**config.mk**
```make
export PLATFORM = ihp-sg13g2
export DESIGN_NAME = fetch_ctrl
export DESIGN_NICKNAME = d
export VERILOG_FILES = /design/src/rtl/fetch_pkg.sv /design/src/rtl/fetch_hold_reg.sv /design/src/rtl/fetch_ctrl.sv
export SDC_FILE = /design/constraint.sdc
export NUM_CORES = 1
export LEC_CHECK = 0
export ABC_AREA = 0
export BUFFER_PORTS_ARGS = -buffer_cell sg13g2_buf_2
export CELL_PAD_IN_SITES_DETAIL_PLACEMENT = 1
export CELL_PAD_IN_SITES_GLOBAL_PLACEMENT = 1
export CORE_ASPECT_RATIO = 0.8
export CORE_UTILIZATION = 41
export CTS_BUF_LIST = sg13g2_buf_16
export CTS_CLUSTER_SIZE = 7
export DETAILED_ROUTE_END_ITERATION = 7
export PLACE_DENSITY_LB_ADDON = 0.12
export SYNTH_ARGS = -nofsm -noshare
export SYNTH_HDL_FRONTEND = slang
export SYNTH_SLANG_ARGS = --single-unit
```
**constraint.sdc**
```tcl
create_clock -name clk -period 1.8 [get_ports clk]
set_input_delay 0.27 -clock clk [delete_from_list [all_inputs] [get_ports clk]]
set_output_delay 0.27 -clock clk [all_outputs]
set_load 0.01 [all_outputs]
```
**src/rtl/fetch_pkg.sv**
```systemverilog
// Shared types for the fetch front end: FSM states and the F1 pipeline entry.
// Imported by the fetch sequencer and its hold buffer.
package fetch_pkg;

    localparam int DEF_PC_W    = 32;
    localparam int DEF_INSTR_W = 32;

    typedef enum logic [1:0] {
        IDLE,
        RUN,
        STALL,
        HALT
    } fetch_state_t;

    typedef struct packed {
        logic                valid;
        logic [DEF_PC_W-1:0] pc;
        logic                pred;
    } f1_entry_t;

endpackage

```
**src/rtl/fetch_hold_reg.sv**
```systemverilog
// One-entry hold buffer: keeps the word under a decode stall while memory
// re-reads the frozen fetch PC, and muxes it ahead of the live read data.
module fetch_hold_reg
    import fetch_pkg::*;
#(
    parameter int INSTR_W = DEF_INSTR_W
) (
    input  logic               clk,
    input  logic               rst_n,
    input  logic               flush,
    input  logic               capture,
    input  logic               drain,
    input  logic [INSTR_W-1:0] rdata,
    output logic               hold_vld,
    output logic [INSTR_W-1:0] instr
);

    logic [INSTR_W-1:0] hold_instr;

    always_ff @(posedge clk or negedge rst_n) begin
        if (!rst_n) begin
            hold_vld   <= 1'b0;
            hold_instr <= '0;
        end else if (flush || (hold_vld && drain)) begin
            hold_vld   <= 1'b0;
        end else if (capture) begin
            hold_vld   <= 1'b1;
            hold_instr <= rdata;
        end
    end

    assign instr = hold_vld ? hold_instr : rdata;

endmodule

```
**src/rtl/fetch_ctrl.sv**
```systemverilog
// Fetch sequencer: picks the next word index (redirect, stall-hold, predicted
// target, PC+1) and hands fetched words to decode over valid/ready.
module fetch_ctrl
    import fetch_pkg::*;
#(
    parameter int              PC_W       = DEF_PC_W,
    parameter int              INSTR_W    = DEF_INSTR_W,
    parameter int              IMEM_DEPTH = 33,
    parameter logic [PC_W-1:0] RESET_PC   = '0
) (
    input  logic               clk,
    input  logic               rst_n,
    output logic [PC_W-1:0]    imem_addr,
    input  logic [INSTR_W-1:0] imem_rdata,
    input  logic               bp_taken,
    input  logic [PC_W-1:0]    bp_target,
    input  logic               redirect_valid,
    input  logic [PC_W-1:0]    redirect_pc,
    output logic               out_valid,
    input  logic               out_ready,
    output logic [INSTR_W-1:0] out_instr,
    output logic [PC_W-1:0]    out_pc,
    output logic               out_pred_taken,
    output logic               halt
);

    localparam logic [PC_W-1:0] DEPTH = PC_W'(IMEM_DEPTH);

    fetch_state_t       state;
    f1_entry_t          f1;
    logic [PC_W-1:0]    fpc;
    logic [PC_W-1:0]    nxt;
    logic               issue;
    logic               nxt_ok;
    logic               redir_ok;
    logic               advance;
    logic               hold_vld;
    logic [INSTR_W-1:0] word;

    assign nxt      = bp_taken ? bp_target : fpc + PC_W'(1);
    assign issue    = fpc < DEPTH;
    assign nxt_ok   = nxt < DEPTH;
    assign redir_ok = redirect_pc < DEPTH;
    assign advance  = !f1.valid || out_ready;

    // fpc is only ever loaded with in-range indices, so a halted
    // sequencer keeps re-reading the last word it issued.
    always_ff @(posedge clk or negedge rst_n) begin
        if (!rst_n) begin
            state <= IDLE;
            fpc   <= RESET_PC;
            f1    <= '0;
        end else if (redirect_valid) begin
            f1.valid <= 1'b0;
            if (redir_ok) begin
                fpc   <= redirect_pc;
                state <= RUN;
            end else begin
                state <= HALT;
            end
        end else if (!advance) begin
            if (state != HALT) begin
                state <= STALL;
            end
        end else if (state == HALT) begin
            f1.valid <= 1'b0;
        end else begin
            f1 <= '{valid: issue, pc: fpc, pred: bp_taken};
            if (issue && nxt_ok) begin
                fpc   <= nxt;
                state <= RUN;
            end else begin
                state <= HALT;
            end
        end
    end

    fetch_hold_reg #(
        .INSTR_W (INSTR_W)
    ) u_hold (
        .clk      (clk),
        .rst_n    (rst_n),
        .flush    (redirect_valid),
        .capture  (f1.valid && !out_ready && !hold_vld),
        .drain    (out_ready),
        .rdata    (imem_rdata),
        .hold_vld (hold_vld),
        .instr    (word)
    );

    assign imem_addr      = fpc;
    assign out_valid      = f1.valid;
    assign out_pc         = f1.pc;
    assign out_pred_taken = f1.valid && f1.pred;
    assign out_instr      = f1.valid ? word : '0;
    assign halt           = (state == HALT) && !f1.valid;

endmodule

```
==> metrics.txt, run 1 <==
cell accounting for the most synthesized area dfrbpq_1; tap cells 0; Mapped Nets 626; sequential share of the synthesized area 51.6%; die extent in x 206 um; Core ar. 22500 um2; VDD IR max 0.00597 V; Yosys reg bits 101; Post-DRT Antenna Nets 0; Synth-to-Final Area Change 25.8%; DIE AREA 35400 um2; all-layer global routing usage 9.00%; via count 4457; wirelength, routed 24.1 mm; YS warnings 1; Primary FF master, synth dfrbpq_1; total iterations of the first detailed-routing run 4; port buffer count 199; Final Net Count 843; Fin. Hold Viols 0; Worst setup SP type flop; # setup viols final 0; CTS Root Cell buf_16; GRT overflow 0; pin count of the biggest net entering global routing 17; CP max FO 7; # IOs 200; Post-DP Area 11200 um2; Worst-Margin Slew 530 ps; status finished with violations; Slew HR 78.9%; Residual DRC 0; minimum clock period 1690 ps; DRT iter0 DRCs 200; worst setup path class reg -> reg; Synth top area share 51.6%; Layout fillers 1479; crit path DAT 1770 ps; routability cong. 0.640; max_cap viols 0; Crit. End Element flop; TritonCTS clock tree done; Tcrit/Tclk final 93.9%; Max Slew Vio Count 0; cell row count 35; fin area 12100 um2; clock-pin slew on the worst setup and hold paths 30 ps; ant diodes 0; post-synthesis cell area 9590 um2; Die Ht 172 um; Initial Utilization 42.6%; Worst EP required 1880 ps; RSZ-0062 raised after global routing false; fraction of layout cells with a size suffix above 1 33.2%; dpl cells 723; leading post-synthesis cells by cell area dfrbpq_1 (52%), mux2_1 (13%), buf_1 (4.5%), and2_1 (3.4%), o21ai_1 (3.4%); Clock Skews 7.03 ps; Synth Area per Inst 18.3 um2; pwr dens 429 nW/um2; deepest clock path buffer count 2; antenna violations before repair 0; first-pass GRT wire length 35.8 mm; fmax 591 MHz; Vias/cell 5.93; total negative slack 0 ps; static leakage 673 nW; Final Non-Filler Cells 751; failing checks fanout limit; Worst Hold Class in -> reg; total CTS buffers 17; Synth Instances 525; Detailed Place HPWL 19.5 mm; Yosys cell types 33; hold_buf cts 0; Worst-Skew Late Latency 220 ps; max-fanout violation count 1; # H-tree levels 4; CTS sink count 101; vias in the first global route 4966; routed length per instance 32.1 um
## state kept, by name (all words and copies together), names as in the netlist
| signal | count |
|---|---|
| f1 | 1 |
| state | 2 |
| u_hold.hold_vld | 1 |
| u_hold.hold_instr | 32 |
| out_valid | 1 |
| out_pc | 32 |
| imem_addr | 32 |
## cell type report
class                           instances  area [um2]  share of cell area, %
Clock buffer                           17         771                   6.39
Inverter                               32         174                   1.44
Timing Repair Buffer                  267        2310                   19.2
Sequential cell                       101        4950                   41.0
Multi-Input combinational cell        323        3800                   31.5
Clock inverter                         11        59.9                  0.496
## power breakdown
part	switching, W	internal, W
clock network	0.000677	0.00138
registers	0.000000491	0.00294
logic	0.0000879	0.0000904
## cells by family (layout without fill, tap and decap cells)
| kind of cell | after synthesis | count (layout) | share of synthesized area [%] |
|---|---|---|---|
| mux | 69 | 69 | 13.0 |
| xor+xnor | 4 | 4 | 0.605 |
| flops | 101 | 101 | 51.6 |
| simple gates | 192 | 192 | 20.1 |
| buf+inv | 101 | 327 | 8.77 |
| compound gates | 58 | 58 | 5.91 |
## Yosys cell counts, types with 2 or more instances
library cell,n
a221oi_1,2
dfrbpq_1,101
nand4_1,16
nor2_1,12
nand3_1,13
and3_2,2
inv_1,32
nand2_1,39
a21oi_1,6
a22oi_1,12
buf_8,5
nor4_1,21
nand2b_1,6
buf_1,60
xnor2_1,2
xor2_1,2
mux2_1,69
nor3_2,19
o21ai_1,36
and4_1,2
nor3_1,11
nor4_2,3
nor2b_1,6
buf_16,2
nand3b_1,3
and2_1,36
## final timing paths
kind | to | slack (ps) | cells after the start | from
worst min-delay path | u_hold.hold_instr[18] | 250 | 2 | imem_rdata[18]
min in group asynchronous | imem_addr[19] | 290 | 1 | rst_n
max in group asynchronous | u_hold.hold_instr[27] | 950 | 3 | rst_n
worst min register to register | out_pc[23] | 280 | 2 | out_pc[23]
worst max-delay path | imem_addr[27] | 110 | 8 | imem_addr[2]
worst max register to register | imem_addr[27] | 110 | 8 | imem_addr[2]
## metal layers
layer | up-vias | wire [um] | GRT usage [%]
Metal2 | 2061 | 12900 | 22.4
Metal3 | 65 | 10700 | 14.4
Metal5 | - | 23 | 0
Metal4 | 4 | 414 | 0.154
Metal1 | 2327 | - | -
## what timing repair did
item                                    CTS  global route
endpoints found under the setup margin    0             1
gates resized for setup                   0             1
setup buffers                             0             0
## worst max-delay path, cell delays in order, from the launching register on
cell      delay, ps
dfrbpq_1        220
buf_1           160
and4_1          240
nand4_1         140
and3_2          130
or2_1           180
and3_2          180
buf_1           180
nor3_2          120
## cell usage in the layout (no fill, tap or decap), types with 3 or more instances in the layout
master / count
a22oi_1: 12
nand3_1: 13
o21ai_1: 36
nor2b_1: 6
mux2_1: 69
buf_1: 61
nand2_1: 39
buf_2: 206
nand3b_1: 3
nor3_1: 11
nor4_1: 21
and2_1: 36
inv_1: 43
nor3_2: 19
buf_16: 17
nand4_1: 16
dfrbpq_1: 101
a21oi_1: 6
nor4_2: 3
nand2b_1: 6
nor2_1: 12
## per-stage QoR
| stage | power [W] | hold WS (ps) | utilization (%) | setup slack, ps |
|---|---|---|---|---|
| 6_report | 0.00518 | 254 | 53.5 | 109 |
| 5_1_grt | 0.00530 | 223 | 53.5 | 16.8 |
| 4_1_cts | 0.00522 | 228 | 53.5 | 121 |
| 3_5_place_dp | 0.00314 | 276 | 49.8 | 140 |
| 3_3_place_gp | 0.00314 | 274 | 49.8 | 209 |
| 2_1_floorplan | 0.00302 | 260 | - | 314 |
Power figures use the tool's default switching activity.
==> run 2, diff against run 1 <==
Settings changed: REMOVE_ABC_BUFFERS set to 1, SETUP_SLACK_MARGIN set to 0.15.
==> run 2 against run 1 <==
Effect of this change:
- the flow still finishes with violations (fanout limit)
- cell area grew 1.3%
- register-to-register slack better by 110 ps
- critical path depth is 1 higher
- clock skew decreased by 1.8 ps
==> metrics.txt, run 2 (same netlist as run 1, synthesis figures left out) <==
minimum clock period 1580 ps (-109 ps); TritonCTS clock tree done; CTS Root Cell buf_16; CTS sink count 101 (unchanged); ant diodes 0 (unchanged); total power 0.00518 W (about the same); total CTS buffers 17 (unchanged); Worst EP required 1900 ps (+20 ps); Hold Path Stages 2 (unchanged); deepest clock path buffer count 2 (unchanged); Metal4 wire len 256 um (-38%); Worst Hold Class in -> reg; RSZ-0062 raised after global routing false; VDD IR max 0.0158 V (+160%); total iterations of the first detailed-routing run 4 (unchanged); worst setup path class reg -> reg; Min Hold Slack 255 ps (+0.468 ps); clock-pin slew on the worst setup and hold paths 30 ps (about the same); total negative slack 0 ps (unchanged); GRT overflow 0 (unchanged); WL Metal2 13.5 mm (+4.7%); fraction of layout cells with a size suffix above 1 34.4% (+1.2 points); routability cong. 0.527 (-18%); Core ar. 22500 um2 (unchanged); # setup viols final 0 (unchanged); Clock Skews 5.27 ps (-1.76 ps); max_cap viols 0 (unchanged); static leakage 664 nW (-1.4%); commonest non-fill, non-tap cell in the layout buf_2; antenna violations before repair 0 (unchanged); Slew HR 82.6% (+3.8 points); Worst-Margin Slew 435 ps (-94.8 ps); Fin. Hold Viols 0 (unchanged); failing checks fanout limit; first-pass GRT wire length 36.3 mm (+1.4%); pwr dens 424 nW/um2 (-1.2%); Metal3 wire len 10.5 mm (-2.5%); CP max FO 8 (+1); vias in the first global route 4946 (-0.40%); Residual DRC 0 (unchanged); DIE AREA 35400 um2 (unchanged); port buffer count 199 (unchanged); Synth-to-Final Area Change 27.4%; Final Net Count 854 (+1.3%); routed length per instance 31.9 um (-0.77%); Final Core Density 54.2% (+0.68 points); tap cells 0 (unchanged); pin count of the biggest net entering global routing 17 (unchanged); Detailed Place HPWL 19.7 mm (+1.2%); Final Non-Filler Cells 762 (+1.5%); die extent in x 206 um (unchanged); cell row count 35 (unchanged); dpl cells 726 (+0.41%); Worst-Skew Late Latency 220 ps (about the same); Tcrit/Tclk final 87.9% (-6.0 points); Crit. End Element flop; max-fanout violation count 1 (unchanged); # H-tree levels 4 (unchanged); fmax 632 MHz (+6.9%); crit path DAT 1680 ps (-90 ps); all-layer global routing usage 9.18% (+0.17 points); worst r2r path cells 9 (+1); wirelength, routed 24.3 mm (+0.68%); status finished with violations; Die Ht 172 um (unchanged); DRT iter0 DRCs 149 (-26%); # IOs 200 (unchanged); Post-DRT Antenna Nets 0 (unchanged); Worst setup SP type flop; most frequent cells in the layout buf_2 (211), dfrbpq_1 (100), mux2_1 (69); Initial Utilization 42.6% (unchanged); Max Slew Vio Count 0 (unchanged); via count 4484 (+0.61%); Vias/cell 5.88 (-0.85%)
run 2: worst paths after layout:
check	endpoint	slack (ps)	start
setup / recovery	imem_addr[8]	220	imem_addr[1]
hold / removal	u_hold.hold_instr[20]	250	imem_rdata[20]
hold reg to reg	out_pc[4]	280	out_pc[4]
min in group asynchronous	out_pc[19]	280	rst_n
max in group asynchronous	out_pc[30]	980	rst_n
setup reg to reg	imem_addr[8]	220	imem_addr[1]
run 2: cell type report:
cell class                      instances  area [um2]
Fill cell                            1495       10300
Sequential cell                       101        4950
Multi-Input combinational cell        323        3840
Timing Repair Buffer                  278        2420
Clock buffer                           17         771
Inverter                               32         174
Clock inverter                         11        59.9
run 2: per-stage QoR:
stage	worst slack, ps	cell area (um2)
2_1_floorplan	-1210	8930
3_3_place_gp	64.7	11300
3_5_place_dp	28.9	11300
4_1_cts	178	12100
5_1_grt	112	12200
6_report	218	12200
run 2: power by group:
part / internal, W / switching, W / total, W
Clock: 0.00138 / 0.000684 / 0.00207
Combinational: 0.0000899 / 0.0000863 / 0.000176
Sequential: 0.00294 / 0.000000470 / 0.00294
Total: 0.00441 / 0.000771 / 0.00518
run 2: what timing repair did:
item / in CTS / in global routing
pin swaps: 1 / 4
resized for setup: 1 / 9
hold buffers: 0 / 0
setup buffers: 3 / 5
endpoints found under the setup margin: 27 / 34
run 2: per-layer routing:
metal / share of wire [%] / up-vias / GRT usage [%]
Metal1: - / 2342 / -
Metal2: 56 / 2080 / 23.2
Metal3: 43 / 60 / 14.4
Metal4: 1.1 / 2 / 0.0256
Metal5: 0.016 / - / 0
run 2: critical path, stage by stage (launching register included):
cell and delay (ps):
dfrbpq_1 240, nand4_1 130, buf_2 130, buf_1 110, o21ai_1 150, nand2b_1 120
and3_1 140, and3_2 200, buf_2 180, nor3_1 70
==> run 3, diff against run 2 <==
Settings changed: PLACE_DENSITY set to 0.84, PLACE_DENSITY_LB_ADDON 0.12 to unset.
==> run 3 against run 2 <==
Effect of this change:
- the flow still finishes with violations (fanout limit)
- sequential power hardly changed
- worst hold slack worse by 1.2 ps
- combinational power hardly changed
- critical path depth is 1 lower
- worst setup slack better by 66 ps
- wire length is 1.4% lower
- register-to-register slack better by 70 ps
- utilization is 0.28 points lower
- clock skew is 2.4 ps higher
- die area stayed put
- sequential cell count stayed put
- highest routed layer is now Metal4
==> metrics.txt, run 3 (same netlist as run 1, synthesis figures left out) <==
status finished with violations; failing checks fanout limit; max_cap viols 0 (unchanged); Worst Hold Class in -> reg; Min Hold Slack 253 ps (-1.21 ps); TritonCTS clock tree done; Detailed Place HPWL 19.8 mm (+0.62%); Worst-Margin Slew 451 ps (+15.4 ps); pwr dens 425 nW/um2 (+0.13%); worst setup path startpoint imem_addr[3]; die extent in x 206 um (unchanged); Layout fillers 1477 (-1.2%); Slew HR 82.0% (-0.61 points); WL Metal2 14.0 mm (+3.2%); r2r endpoint imem_addr[26]; total negative slack 0 ps (unchanged); GRT overflow 0 (unchanged); Worst Hold Launch imem_rdata[26]; Max Slew Vio Count 0 (unchanged); Crit. End Element flop; Hold Path Stages 2 (unchanged); commonest non-fill, non-tap cell in the layout buf_2; VDD IR max 0.00639 V (-59%); static leakage 667 nW (+0.54%); hold_buf cts 0 (unchanged); Fin. Hold Viols 0 (unchanged); routability cong. 0.547 (+3.9%); worst stage delay on the critical path 230 ps (about the same); total power 0.00516 W (-0.40%); via count 4464 (-0.45%); all-layer global routing usage 8.93% (-0.24 points); FF-to-FF Start imem_addr[3]; crit path DAT 1580 ps (-100 ps); DIE AREA 35400 um2 (unchanged); pin count of the biggest net entering global routing 17 (unchanged); routed length per instance 31.9 um (about the same); Tcrit/Tclk final 84.2% (-3.7 points); Residual DRC 0 (unchanged); minimum clock period 1520 ps (-66.2 ps); total CTS buffers 17 (unchanged); first-pass GRT wire length 35.7 mm (-1.7%); hold endpoint u_hold.hold_instr[26]; antenna violations before repair 0 (unchanged); ant diodes 0 (unchanged); fraction of layout cells with a size suffix above 1 34.9% (+0.50 points); # H-tree levels 4 (unchanged); vias in the first global route 4946 (unchanged); Metal3 wire len 9.51 mm (-9.3%); Post-DRT Antenna Nets 0 (unchanged); crit-path cells nand4_1, buf_2, nor4_2, a21oi_2, nand3b_1, and3_2, buf_4, nor3_2; Synth-to-Final Area Change 26.7%; Vias/cell 5.94 (+1.0%); deepest clock path buffer count 2 (unchanged); # IOs 200 (unchanged); clock-pin slew on the worst setup and hold paths 20 ps (about the same); Final Net Count 843 (-1.3%); Clock power frac 39.6% (-0.2 points); Logic pwr share 3.4% (about the same); P_int 0.00441 W (about the same); Metal4 wire len 466 um (+82%); Worst setup SP type flop; Switching Fraction 14.5% (-0.33 points); cell row count 35 (unchanged); Core ar. 22500 um2 (unchanged); Worst-Skew Late Latency 220 ps (about the same); Buf+Inv Stages, Crit Path 2 (-1); worst r2r path cells 8 (-1); Seq pwr share 57.0% (+0.2 points); CTS Root Cell buf_16; Die Ht 172 um (unchanged); fmax 660 MHz (+4.4%); CTS sink count 101 (unchanged); DRT iter0 DRCs 257 (+72%); port buffer count 199 (unchanged); Switch Pwr 0.000751 W (-2.6%); Clock Skews 7.68 ps (+2.41 ps); # setup viols final 0 (unchanged); RSZ-0062 raised after global routing true; most frequent cells in the layout buf_2 (206), dfrbpq_1 (99), mux2_1 (69); CP max FO 8 (unchanged); total iterations of the first detailed-routing run 4 (unchanged); Largest delay share family, worst path simple AND/OR/NAND/NOR gates; worst setup path class reg -> reg; crit path max-delay cell type dfrbpq_2; setup slack, reg-to-reg 280 ps (+70 ps); Worst EP required 1870 ps (-30 ps); max-fanout violation count 1 (unchanged); wirelength, routed 23.9 mm (-1.4%); tap cells 0 (unchanged); Initial Utilization 42.6% (unchanged)
==> run 3: changes by cell type in the layout (fill, tap and decap cells not counted) <==
cell	before	now
dfrbpq_1	100	99
buf_1	64	55
or2_1	1	0
buf_2	211	206
buf_4	3	6
dfrbpq_2	1	2
or2_2	0	1
==> run 3: worst register-to-register path, stage by stage (launching register included) <==
cell,delay (ps)
dfrbpq_2,230
nand4_1,140
buf_2,140
nor4_2,190
a21oi_2,110
nand3b_1,140
and3_2,170
buf_4,120
nor3_2,120
==> run 3: layout make-up <==
class,count,area [um2],share of cell area (%)
Inverter,32,174,1.43
Multi-Input combinational cell,323,3850,31.6
Timing Repair Buffer,267,2360,19.4
Clock buffer,17,771,6.34
Sequential cell,101,4950,40.7
Clock inverter,11,59.9,0.492
==> run 3: worst max path at each step <==
stage / endpoint / slack (ps) / cells past startpoint
after global placement: imem_addr[3] / 210 / 7
after detailed placement: imem_addr[2] / 140 / 7
final: imem_addr[26] / 280 / 8
after global routing: imem_addr[26] / 130 / 7
after floorplan: imem_addr[10] / -1210 / 6
after CTS: imem_addr[26] / 160 / 7
==> run 3: power groups by stage <==
stage	sequential (W)	combinational (W)	clock (W)
finish	0.00294	0.000176	0.00204
global route	0.00294	0.000193	0.00216
CTS	0.00294	0.000177	0.00208
detailed placement	0.00297	0.000176	0
global placement	0.00297	0.000168	0
floorplan	0.00297	0.0000423	0
==> run 3: stage by stage <==
step	cells	instance area, um2	setup WS [ps]	utilization, %
finish	751	12200	284	53.9
floorplan	456	8930	-1210	-
CTS	749	12100	159	53.6
global placement	719	11200	213	49.8
detailed placement	719	11200	136	49.8
global route	751	12200	133	53.9
==> run 3: timing repair <==
item / 4_1_cts / 5_1_grt
endpoints found under the setup margin: 9 / 28
gates cloned: 0 / 0
pin swaps: 1 / 3
setup buffers: 2 / 2
gates resized for setup: 2 / 10
==> run 3: routing by layer <==
layer | share of wire [%] | up-vias | GRT usage, %
Metal1 | - | 2302 | -
Metal2 | 58 | 2085 | 23.9
Metal3 | 40 | 77 | 13.0
Metal4 | 1.9 | 0 | 0.141
Metal5 | 0 | - | 0
